<file path="config.mk">
export PLATFORM = asap7
export DESIGN_NAME = regfile_wb_arbiter
export DESIGN_NICKNAME = d
export VERILOG_FILES = /design/src/rtl/regfile_wb_arbiter.sv
export SDC_FILE = /design/constraint.sdc
export NUM_CORES = 1
export LEC_CHECK = 0
export BUFFER_PORTS_ARGS = -buffer_cell BUFx2_ASAP7_75t_R
export CORE_MARGIN = 0.75
export CORE_UTILIZATION = 59
export CORNER = BC
export DETAILED_ROUTE_END_ITERATION = 7
export PLACE_DENSITY = 0.91
export SETUP_SLACK_MARGIN = 20.0
export SYNTH_ARGS = -nofsm -noshare
export SYNTH_HDL_FRONTEND = slang
export SYNTH_SLANG_ARGS = --single-unit
</file>
<file path="constraint.sdc">
# times in ps, capacitances in fF
create_clock -name clk -period 300 [get_ports clk]
set_input_delay 30 -clock clk [delete_from_list [all_inputs] [get_ports clk]]
set_output_delay 30 -clock clk [all_outputs]
set_load 1 [all_outputs]
</file>
<file path="src/rtl/regfile_wb_arbiter.sv">
// rtl/regfile_wb_arbiter.sv - two-requester writeback arbiter for the register-file write port (optional macro RF_FWD_EN)
module regfile_wb_arbiter #(
    parameter int DATA_W = 32,
    parameter int ADDR_W = 5,
    parameter int DEPTH  = 2
) (
    input  logic              clk,
    input  logic              rst_n,
    input  logic              a_valid,
    output logic              a_ready,
    input  logic [0:ADDR_W-1] a_addr,
    input  logic [0:DATA_W-1] a_data,
    input  logic              m_valid,
    output logic              m_ready,
    input  logic [0:ADDR_W-1] m_addr,
    input  logic [0:DATA_W-1] m_data,
    output logic              rf_we,
    output logic [0:ADDR_W-1] rf_wr,
    output logic [0:DATA_W-1] rf_wd,
    output logic              busy
`ifdef RF_FWD_EN
    ,
    input  logic [0:ADDR_W-1] rd_addr1,
    input  logic [0:ADDR_W-1] rd_addr2,
    output logic              fwd_hit1,
    output logic              fwd_hit2,
    output logic [0:DATA_W-1] fwd_data1,
    output logic [0:DATA_W-1] fwd_data2
`endif
);

    localparam int PW = $clog2(DEPTH);

    typedef enum logic {
        RR_A = 1'b0,
        RR_M = 1'b1
    } rr_e;

    logic [0:ADDR_W-1] a_mem_addr_q [DEPTH];
    logic [0:DATA_W-1] a_mem_data_q [DEPTH];
    logic [0:ADDR_W-1] m_mem_addr_q [DEPTH];
    logic [0:DATA_W-1] m_mem_data_q [DEPTH];

    logic [PW:0] a_wp_q, a_wp_d, a_rp_q, a_rp_d;
    logic [PW:0] m_wp_q, m_wp_d, m_rp_q, m_rp_d;
    rr_e         rr_q, rr_d;

    logic              rf_we_q, rf_we_d;
    logic [0:ADDR_W-1] rf_wr_q, rf_wr_d;
    logic [0:DATA_W-1] rf_wd_q, rf_wd_d;

    logic a_full, a_empty, m_full, m_empty;
    logic a_push, m_push, grant_a, grant_m;
    logic [0:ADDR_W-1] pop_addr;
    logic [0:DATA_W-1] pop_data;

    // Full when indices match but wrap bits differ; empty when pointers are equal.
    assign a_full  = (a_wp_q[PW-1:0] == a_rp_q[PW-1:0]) && (a_wp_q[PW] != a_rp_q[PW]);
    assign m_full  = (m_wp_q[PW-1:0] == m_rp_q[PW-1:0]) && (m_wp_q[PW] != m_rp_q[PW]);
    assign a_empty = (a_wp_q == a_rp_q);
    assign m_empty = (m_wp_q == m_rp_q);

    // Ready comes from registered state only, so a full FIFO refuses even when popped.
    assign a_ready = !a_full;
    assign m_ready = !m_full;
    assign a_push  = a_valid && !a_full;
    assign m_push  = m_valid && !m_full;

    // Round-robin grant, pointer advance and next write-port values.
    always_comb begin
        grant_a  = 1'b0;
        grant_m  = 1'b0;
        rr_d     = rr_q;
        pop_addr = a_mem_addr_q[a_rp_q[PW-1:0]];
        pop_data = a_mem_data_q[a_rp_q[PW-1:0]];
        if (!a_empty && !m_empty) begin
            if (rr_q == RR_M) begin
                grant_a = 1'b1;
                rr_d    = RR_A;
            end else begin
                grant_m = 1'b1;
                rr_d    = RR_M;
            end
        end else if (!a_empty) begin
            grant_a = 1'b1;
        end else if (!m_empty) begin
            grant_m = 1'b1;
        end
        if (grant_m) begin
            pop_addr = m_mem_addr_q[m_rp_q[PW-1:0]];
            pop_data = m_mem_data_q[m_rp_q[PW-1:0]];
        end
        a_wp_d = a_wp_q + (PW+1)'(a_push);
        m_wp_d = m_wp_q + (PW+1)'(m_push);
        a_rp_d = a_rp_q + (PW+1)'(grant_a);
        m_rp_d = m_rp_q + (PW+1)'(grant_m);
        // Writes to register 0 consume the grant but never reach the port.
        rf_we_d = (grant_a || grant_m) && (pop_addr != '0);
        rf_wr_d = rf_we_d ? pop_addr : rf_wr_q;
        rf_wd_d = rf_we_d ? pop_data : rf_wd_q;
    end

    // FIFO payload storage; contents need no reset because pointers gate them.
    always_ff @(posedge clk) begin
        if (a_push) begin
            a_mem_addr_q[a_wp_q[PW-1:0]] <= a_addr;
            a_mem_data_q[a_wp_q[PW-1:0]] <= a_data;
        end
        if (m_push) begin
            m_mem_addr_q[m_wp_q[PW-1:0]] <= m_addr;
            m_mem_data_q[m_wp_q[PW-1:0]] <= m_data;
        end
    end

    // Control state and registered write port; reset discards all pending entries.
    always_ff @(posedge clk or negedge rst_n) begin
        if (!rst_n) begin
            a_wp_q  <= '0;
            a_rp_q  <= '0;
            m_wp_q  <= '0;
            m_rp_q  <= '0;
            rr_q    <= RR_M;
            rf_we_q <= 1'b0;
            rf_wr_q <= '0;
            rf_wd_q <= '0;
        end else begin
            a_wp_q  <= a_wp_d;
            a_rp_q  <= a_rp_d;
            m_wp_q  <= m_wp_d;
            m_rp_q  <= m_rp_d;
            rr_q    <= rr_d;
            rf_we_q <= rf_we_d;
            rf_wr_q <= rf_wr_d;
            rf_wd_q <= rf_wd_d;
        end
    end

    assign rf_we = rf_we_q;
    assign rf_wr = rf_wr_q;
    assign rf_wd = rf_wd_q;
    assign busy  = !a_empty || !m_empty || rf_we_q;

`ifdef RF_FWD_EN
    // Bypass the write currently on the port to the decode-stage read addresses.
    assign fwd_hit1  = rf_we_q && (rf_wr_q == rd_addr1) && (rd_addr1 != '0);
    assign fwd_hit2  = rf_we_q && (rf_wr_q == rd_addr2) && (rd_addr2 != '0);
    assign fwd_data1 = fwd_hit1 ? rf_wd_q : '0;
    assign fwd_data2 = fwd_hit2 ? rf_wd_q : '0;
`endif

endmodule

</file>
Word level (Yosys, flattened, before mapping)
Memories as Yosys holds them, arrays and structs flattened.
Cells that the tools add are included.
Word-level totals
  register bits after elaboration: 47
  bits in writable memories: 148
  output and inout bits: 41
  logic and storage cells: 49
  memories kept: 4
Cells by class
  $add $sub $neg: 4
  equality and inequality tests: 6
  multiplexer cells: 13
  reduce and logical (&&, ||, !) cells: 14
Memory list
  a_mem_data_q: depth 2, bits a word 32, read ports 1, clocked after Yosys merged registers in 0, wr ports 1, RTL line 40  | logic [0:DATA_W-1] a_mem_data_q [DEPTH];
  m_mem_data_q: depth 2, bits a word 32, read ports 1, clocked after Yosys merged registers in 0, wr ports 1, RTL line 42  | logic [0:DATA_W-1] m_mem_data_q [DEPTH];
  a_mem_addr_q: depth 2, bits a word 5, read ports 1, clocked after Yosys merged registers in 0, wr ports 1, RTL line 39  | logic [0:ADDR_W-1] a_mem_addr_q [DEPTH];
  m_mem_addr_q: depth 2, bits a word 5, read ports 1, clocked after Yosys merged registers in 0, wr ports 1, RTL line 41  | logic [0:ADDR_W-1] m_mem_addr_q [DEPTH];
Operators with widths (number)
  two-way mux 32 bit: 1
  two-way mux 1 bit: 11
  adder 2 x 1 -> 2 bit: 4
  logical AND 1 bit: 6
  two-way mux 5 bit: 1
  nonzero test 5 bit: 1
  equality test 2 bit: 2
  logical NOT 1 bit: 4
  logical OR 1 bit: 3
  equality test 1 bit: 2
  != test 1 bit: 2

Longest topological paths before layout
Gate-level depths: netlist of the first run.
  word-level depth: 7
  gate-level depth with buffers: 9

Worst setup path before layout of the first run
Ideal clock, no wire load.
  path type: flip-flop to flip-flop
  start: register a_rp_q[0]
  end: register rf_wd_q, in the netlist rf_wd[0]
  setup time: 15.0 ps
  arrival time: 229.3 ps
  data required time: 285.0 ps
  slack: 55.7 ps
  stages on the path, launching flop included: 9
  cells stage by stage: DFFASRHQNx1 > XNOR2x1 > AO21x1 > BUFx6f > OA211x2 > AOI21x1 > OAI21x1 > BUFx6f > AOI21x1
On the way
  cells in the longest elaborated chain, start to end: 7
RTL lines
  start: declaration: RTL line 44  | logic [PW:0] a_wp_q, a_wp_d, a_rp_q, a_rp_d;
  start signal: assignment: RTL line 128  | a_rp_q <= a_rp_d;
  equality test 2 bit: RTL line 60  | assign a_empty = (a_wp_q == a_rp_q);
  logical NOT 1 bit: RTL line 76  | if (!a_empty && !m_empty) begin
  logical AND 1 bit: RTL line 76
  two-way mux 1 bit: RTL line 76
  two-way mux 5 bit: RTL line 89  | if (grant_m) begin
  nonzero test 5 bit: RTL line 98  | rf_we_d = (grant_a || grant_m) && (pop_addr != '0);
  logical AND 1 bit: RTL line 98
  end signal: assignment: RTL line 134  | rf_wd_q <= rf_wd_d;
  end: declaration: RTL line 50  | logic [0:DATA_W-1] rf_wd_q, rf_wd_d;
Several ways; a longest one is shown, not always the timed one.
A chain may end at the register's enable or synchronous reset.

Worst setup path in the final report of the first run
  start: register a_rp_q[0]
  end: register rf_wd_q, in the netlist rf_wd[11]
Same word-level chain as after synthesis.

==> results of run 1 <==
[repair_timing]
action | in CTS | in global routing
endpoints found under the hold margin | 174 | 0
setup buffers | 0 | 0
hold buffers | 155 | 0
[cell usage in the layout, fill, tap and decap left out, drive strengths merged, types with 5 or more instances in the layout]
| master | count |
|---|---|
| DFFHQN | 148 |
| OA211 | 40 |
| AND3 | 5 |
| BUF | 324 |
| DFFASRHQN | 47 |
| NAND2 | 14 |
| OA21 | 36 |
| INV | 57 |
| AO221 | 34 |
| AO21 | 188 |
| AOI21 | 36 |
| TIEHI | 47 |
| XNOR2 | 12 |
| AND2 | 72 |
| NOR2 | 150 |
[layer usage]
metal / global-route usage (%) / part of all wire (%)
M2: 25.34 / 33
M3: 28.40 / 55
M4: 3.240 / 10
M5: 2.495 / 2.1
M6: 0 / 0
M7: 0 / 0
[cells by family (layout without fill, tap and decap cells)]
logic type	Yosys count	count (layout)
buffers and inverters	122	383
AO/OA/AOI/OAI	336	336
AND/OR/NAND/NOR	246	246
flip-flops	195	195
other	1	47
XOR/XNOR	15	15
[layout make-up]
cell class | count | area, um2 | share of cell area, %
Sequential cell | 195 | 60.97 | 39.14
Multi-Input combinational cell | 597 | 58.33 | 37.45
Timing Repair Buffer | 302 | 23.02 | 14.78
Clock buffer | 22 | 4.666 | 2.995
Tap cell | 108 | 3.149 | 2.022
Inverter | 49 | 2.143 | 1.376
Tie cell | 47 | 2.056 | 1.320
Clock inverter | 10 | 1.443 | 0.9265
[registers in the layout, summed over array words and instances (netlist names)]
register and cells:
a_mem_addr_q 10, a_mem_data_q 64, a_rp_q 2, a_wp_q 2
m_mem_addr_q 10, m_mem_data_q 64, m_rp_q 2, m_wp_q 2
rf_wd 32, rf_we 1, rf_wr 5, rr_q 1
[worst max-delay path: cells and delay by family (launching register included)]
family	cells	cell delay, ps
AOI/OAI and AO/OA	4	71
buffers and inverters	4	119
DFF	1	48
[final timing paths]
kind | depth (start not counted) | startpoint | end
max | 8 | a_rp_q[0]$_DFF_PN0_ | rf_wd[11]$_DFFE_PN0P_
min | 4 | a_data[3] | a_mem_data_q[0][28]$_DFFE_PP_
max reg2reg | 8 | a_rp_q[0]$_DFF_PN0_ | rf_wd[11]$_DFFE_PN0P_
min reg2reg | 1 | rf_wd[25]$_DFFE_PN0P_ | rf_wd[25]$_DFFE_PN0P_
max in group asynchronous | 5 | rst_n | rf_wr[1]$_DFFE_PN0P_
min in group asynchronous | 5 | rst_n | rr_q$_DFFE_PN1P_
[stage by stage]
| step | hold WS, ps | area (um2) | util (%) |
|---|---|---|---|
| 2_1_floorplan | 4.208 | 129.0 | - |
| 3_3_place_gp | 39.28 | 138.4 | 64.86 |
| 3_5_place_dp | 39.64 | 138.4 | 64.86 |
| 4_1_cts | 0.6836 | 155.8 | 73.01 |
| 5_1_grt | 0.1553 | 155.8 | 73.01 |
| 6_report | 0.8166 | 155.8 | 73.01 |
==> impl_results.md, run 1 <==
- Vias in the first global route: 8859
- Fin Clk Skew: 5.028 ps
- Synth top area share: 33.98%
- Status: finished clean
- Post-Layout Cell Count: 1330
- Syn Inst Count: 915
- Post-DP HPWL: 1732 um
- Width of the die: 16.17 um
- Grt ovf: 0
- Antenna Cells: 0
- Cell taking the most area after synthesis: DFFHQNx1
- Slew headroom: 69.57%
- XOR/XNOR Fraction of Synth Area: 1.917%
- Clock Tree Root: BUFx4
- M3 wire length: 1465 um
- Io pins: 119
- Share of layout cells above drive strength 1: 40.83%
- Area contributors post-synth: DFFHQNx1 34%, DFFASRHQNx1 14%, AO21x1 13%
- Core Area: 213.4 um2
- CTS buffer count: 17
- Worst Tran Pin Value: 97.38 ps
- Setup TNS: 0 ps
- Die footprint: 261.5 um2
- # rows: 54
- Global Route Usage Sum: 12.30%
- RD Place Congestion: 0.5462
- Final number of hold-violating endpoints: 0
- Yosys warnings: 1
- Worst path required time: 348 ps
- Slack of the critical path: 31.63 ps
- Initial Utilization: 59.53%
- PostCTS Resize Cnt: 0
- Drt total wl: 2648 um
- Setup WS pre-CTS: 43.33 ps
- Area growth from synthesis to layout: 22.65%
- Cells after DPL: 1143
- Largest family of logic cells by synthesized area: compound AO/OA/AOI/OAI gates
- Yosys reg bits: 195
- Vias per cell: 7.011
- Clk buf depth: 2
- Fmax: 3726 MHz
- Worst-Skew Late Latency: 66 ps
- Synthesized area: 127.0 um2
- Synth top cells by count: 188 x AO21x1, 150 x NOR2x1, 148 x DFFHQNx1
- Clk sinks: 195
- Compound-Gate Fraction of Synth Area: 26.91%
- H-tree levels: 4
- Main flop type after synthesis: DFFHQNx1
- Final Max Slew Viols: 0
- Critical path's most frequent cell: BUFx3
- Iter 0 DRT Violations: 323
- Post-layout min period: 268.4 ps
- R2R Setup Slk: 32 ps
- Slowest-stage cell, CP: DFFASRHQNx1
- Crit end category: flop
- CP arrival: 317 ps
- Post-Syn Area per Cell: 0.1388 um2
- Seq/Total Area, Yosys: 48.00%
- Final Cycle Share: 89.46%
- Asr flop ratio synth: 24.10%
- Worst Hold Class: in2reg
- Most common cell in the netlist: AO21x1
- Yosys cell types: 23
- Port bufs: 118
- Chip height: 16.17 um
- WL/cell: 1.991 um
- Clk slew on worst S/H paths: 17 ps
- Largest net degree at the start of global routing: 42
- Post-route ant nets: 0
- Max Cap Viol: 0
- Drt pass-1 iters: 4
- Wire length on M2: 863 um
- RSZ-0062 raised after global routing: false
- CP max FO: 41
- DRC errors left: 0
- Crit-path cells: BUFx3, INVx1, BUFx3, AO21x1, AOI21x1, OAI21x1, BUFx3, AOI21x1
- CTS tree: done
- Slowest stage delay, CP: 48 ps
- # setup viols final: 0
- Fin nets: 1287
- Post-synthesis simple-gate area fraction: 17.02%
- First-pass GRT wire length: 4180 um
- Fill cell count: 934
- Crit path kind: reg2reg
- CP startpoint kind: flop
- Adder and majority gate portion of the synthesized area: 0%
- WL M4: 264 um
- Vias: 9324
Power of run 1 is not shown: default switching activity piles up to over one toggle a cycle in this logic, so the estimate is an artifact.
==> inputs of run 2 (changes only) <==
- clock period: 300 -> 290 ps (I/O delays scaled with it)
==> run 2 against run 1 <==
  * Clock skew rose by 5.4 ps
  * Non-clock buffer count rose by 46
  * The run now ends with hold timing unresolved
  * Sequential cell count did not move
  * Setup slack got worse by 8.1 ps
==> impl_results.md, run 2 (synthesis results as in run 1) <==
- Status: finished with violations
- Failing checks: hold timing
- Die footprint: 261.5 um2
- Share of layout cells above drive strength 1: 42.98%
- Vias in the first global route: 9048
- Final Cycle Share: 91.89%
- Clk sinks: 195
- Fill cell count: 957
- Clock Tree Root: BUFx4
- Worst-Skew Late Latency: 70 ps
- Io pins: 119
- Worst Tran Pin Value: 89.07 ps
- Vias: 9648
- Max Cap Viol: 0
- Antenna Cells: 0
- Area growth from synthesis to layout: 25.96%
- # setup viols final: 0
- Initial Utilization: 59.53%
- Fmax: 3753 MHz
- Drt pass-1 iters: 4
- CP startpoint kind: flop
- Core Area: 213.4 um2
- Vias per cell: 7.012
- Clk slew on worst S/H paths: 15 ps
- Clk buf depth: 2
- Chip height: 16.17 um
- Grt ovf: 0
- Final Max Slew Viols: 0
- Port bufs: 118
- Post-DP HPWL: 1750 um
- Fin Clk Skew: 10.45 ps
- Post-route ant nets: 0
- Fin Hold WS: -2.096 ps
- Drt total wl: 2734 um
- CTS buffer count: 17
- Global Route Usage Sum: 12.64%
- CP max FO: 40
- First-pass GRT wire length: 4290 um
- Commonest non-fill, non-tap cell in the layout: BUFx2
- Iter 0 DRT Violations: 290
- Commonest cells after routing, fill and taps aside: 315 x BUFx2, 188 x AO21x1, 149 x NOR2x1
- RSZ-0062 raised after global routing: false
- Width of the die: 16.17 um
- Setup TNS: 0 ps
- Crit path kind: reg2reg
- # rows: 54
- RD Place Congestion: 0.5574
- Worst Hold Class: in2reg
- Largest net degree at the start of global routing: 45
- CTS tree: done
- Worst path required time: 337 ps
- H-tree levels: 4
- Slew headroom: 72.17%
- Fin nets: 1333
- Final number of hold-violating endpoints: 27
- Post-layout min period: 266.5 ps
- CP arrival: 313 ps
- WL/cell: 1.987 um
- Crit end category: flop
- DRC errors left: 0
-- run 2: worst max-delay path, stage by stage (launching register included) --
cell         delay, ps
DFFASRHQNx1         48
BUFx4f              29
INVx1               18
BUFx6f              28
AO21x1              23
OAI21x1             14
OAI21x1             16
BUFx3               32
AOI21x1             14
-- run 2: layer usage --
| layer | up-vias | global-route usage (%) | wire length (um) |
|---|---|---|---|
| M7 | - | 0 | 0 |
| M6 | 0 | 0 | 0 |
| M5 | 0 | 2.572 | 60 |
| M4 | 89 | 3.120 | 259 |
| M3 | 662 | 29.23 | 1536 |
| M2 | 5173 | 26.21 | 877 |
| M1 | 3724 | - | - |
-- run 2: final timing paths --
path / cells past startpoint / end / slack, ps / from
min in group asynchronous: 5 / rr_q$_DFFE_PN1P_ / 9 / rst_n
hold reg to reg: 1 / rf_wd[24]$_DFFE_PN0P_ / 39 / rf_wd[24]$_DFFE_PN0P_
setup / recovery: 8 / rf_wd[14]$_DFFE_PN0P_ / 24 / m_rp_q[0]$_DFF_PN0_
max in group asynchronous: 5 / rf_wr[4]$_DFFE_PN0P_ / 240 / rst_n
setup reg to reg: 8 / rf_wd[14]$_DFFE_PN0P_ / 24 / m_rp_q[0]$_DFF_PN0_
hold / removal: 4 / m_mem_data_q[0][10]$_DFFE_PP_ / -2 / m_data[21]
-- run 2: what timing repair did --
item,in CTS,in global routing
endpoints found under the setup margin,0,28
hold buffers,177,20
hold endpoints to repair,176,28
resized for setup,0,2
setup buffers,0,2
-- run 2: through the flow --
stage | instance area (um2) | util [%] | instances | hold slack [ps] | setup WS [ps]
after floorplan | 129.0 | - | 961 | 3.208 | 45.70
final | 160.0 | 74.99 | 1376 | -2.096 | 23.51
after CTS | 158.3 | 74.21 | 1354 | 0.02712 | 27.93
after global placement | 138.4 | 64.88 | 1145 | 39.43 | 36.39
after detailed placement | 138.4 | 64.88 | 1145 | 39.52 | 32.53
after global routing | 160.0 | 74.99 | 1376 | -3.580 | 17.82
-- run 2: layout make-up --
| cell class | count | area [um2] | share of cell area [%] |
|---|---|---|---|
| inverter | 49 | 2.143 | 1.340 |
| tap | 108 | 3.149 | 1.968 |
| clock inverter | 13 | 2.960 | 1.850 |
| tie | 47 | 2.056 | 1.285 |
| timing repair buffer | 348 | 26.35 | 16.47 |
| clock buffer | 19 | 4.039 | 2.524 |
| sequential | 195 | 60.97 | 38.11 |
| multi-input combinational | 597 | 58.33 | 36.46 |
Power of run 2 is left out for the same reason.
==> inputs of run 3 (changes only) <==
==> constraint.sdc (replaced) <==
# times in ps, capacitances in fF
create_clock -name clk -period 290 [get_ports clk]
set_input_delay 0 -clock clk [delete_from_list [all_inputs] [get_ports clk]]
set_output_delay 0 -clock clk [all_outputs]
set_load 1 [all_outputs]
==> run 3 against run 2 <==
  * The flow now finishes without violations
  * Die area did not move
  * Sequential cell count unchanged
  * Sequential share of layout area is 4.0 points lower
  * Worst hold slack improved by 3.6 ps
  * Setup slack better by 1.7 ps
  * Routed wire length increased by 25%
  * Critical path depth did not move
  * Design area grew 12%
==> impl_results.md, run 3 (synthesis results as in run 1) <==
- M4 usage: 3.090%
- Largest net degree at the start of global routing: 76
- Worst path required time: 339 ps
- Fin nets: 1608
- Drt total wl: 3420 um
- Antenna Cells: 0
- Commonest cells after routing, fill and taps aside: 596 x BUFx2, 188 x AO21x1, 149 x NOR2x1
- GR Util M2: 27.52%
- Vias: 11140
- Area growth from synthesis to layout: 40.65%
- Post-DP HPWL: 1718 um
- Vias in the first global route: 9551
- Global Route Usage Sum: 13.64%
- CP startpoint kind: flop
- Final Max Slew Viols: 0
- Drt pass-1 iters: 4
- Post-layout min period: 264.8 ps
- RD Place Congestion: 0.5477
- Setup TNS: 0 ps
- Global route hottest layer: M3
- Worst-Skew Late Latency: 65 ps
- Chip height: 16.17 um
- CTS tree: done
- Clk sinks: 195
- Port bufs: 118
- M3 usage: 31.85%
- Io pins: 119
- Share of layout cells above drive strength 1: 53.21%
- Vias per cell: 6.744
- # rows: 54
- Width of the die: 16.17 um
- # setup viols final: 0
- Worst Tran Pin Value: 171.4 ps
- Core Area: 213.4 um2
- Fmax: 3776 MHz
- Crit path kind: reg2reg
- Worst Hold Class: in2reg
- Grt ovf: 0
- Final number of hold-violating endpoints: 0
- Commonest non-fill, non-tap cell in the layout: BUFx2
- Crit end category: flop
- CP arrival: 314 ps
- Iter 0 DRT Violations: 281
- Slew headroom: 46.44%
- Fin Clk Skew: 4.956 ps
- Max Cap Viol: 0
- CTS buffer count: 17
- Clk buf depth: 2
- RSZ-0062 raised after global routing: false
- Final Cycle Share: 91.32%
- H-tree levels: 4
- Die footprint: 261.5 um2
- Status: finished clean
- Fill cell count: 775
- DRC errors left: 0
- Post-route ant nets: 0
- Clk slew on worst S/H paths: 13 ps
- First-pass GRT wire length: 4594 um
- CP max FO: 37
- Clock Tree Root: BUFx4
- Initial Utilization: 59.53%
- WL/cell: 2.071 um
run 3: final timing paths:
| path | depth (start not counted) | to | slack [ps] | from |
|---|---|---|---|---|
| max | 8 | rf_wd[6]$_DFFE_PN0P_ | 25 | m_wp_q[0]$_DFF_PN0_ |
| min | 6 | m_mem_data_q[0][12]$_DFFE_PP_ | 1 | m_data[19] |
| max reg2reg | 8 | rf_wd[6]$_DFFE_PN0P_ | 25 | m_wp_q[0]$_DFF_PN0_ |
| min reg2reg | 1 | rf_wd[27]$_DFFE_PN0P_ | 40 | rf_wd[27]$_DFFE_PN0P_ |
| max in group asynchronous | 8 | rf_wd[10]$_DFFE_PN0P_ | 202 | rst_n |
| min in group asynchronous | 8 | rr_q$_DFFE_PN1P_ | 11 | rst_n |
run 3: cell type report:
type | count | area, um2 | share of cell area (%)
Sequential cell | 195 | 60.97 | 34.13
Multi-Input combinational cell | 597 | 58.33 | 32.65
Timing Repair Buffer | 623 | 46.32 | 25.93
Clock buffer | 21 | 4.126 | 2.310
Tap cell | 108 | 3.149 | 1.763
Inverter | 49 | 2.158 | 1.208
Tie cell | 47 | 2.056 | 1.151
Clock inverter | 11 | 1.531 | 0.8569
run 3: critical path: stages, from the launching register on:
cell	delay, ps
DFFASRHQNx1	49
XNOR2x2	29
NAND2x1	19
BUFx3	28
INVx1	17
NAND2x1	12
BUFx3	33
OA211x2	43
AOI21x1	10
run 3: metal layers:
metal  vias to the layer above  wire (um)
M2                        5876        977
M4                         124        347
M5                           0        110
M7                           -          0
M6                           0          0
M1                        4273          -
M3                         862       1983
run 3: through the flow:
step	std cells	utilization, %	instance area [um2]	setup slack (ps)	hold slack [ps]
after CTS	1409	75.41	160.9	27.87	-50.91
after detailed placement	1141	64.69	138.0	33.34	16.65
after floorplan	961	-	129.0	45.70	-25.79
final	1651	83.73	178.6	25.17	1.491
after global routing	1651	83.73	178.6	23.12	-0.4598
after global placement	1141	64.69	138.0	37.22	16.42
run 3: what timing repair did:
action | CTS | global route
hold endpoints to repair | 197 | 126
setup buffers | 0 | 2
endpoints found under the setup margin | 0 | 37
gates resized for setup | 0 | 4
hold buffers | 236 | 240
Power of run 3 is left out for the same reason.
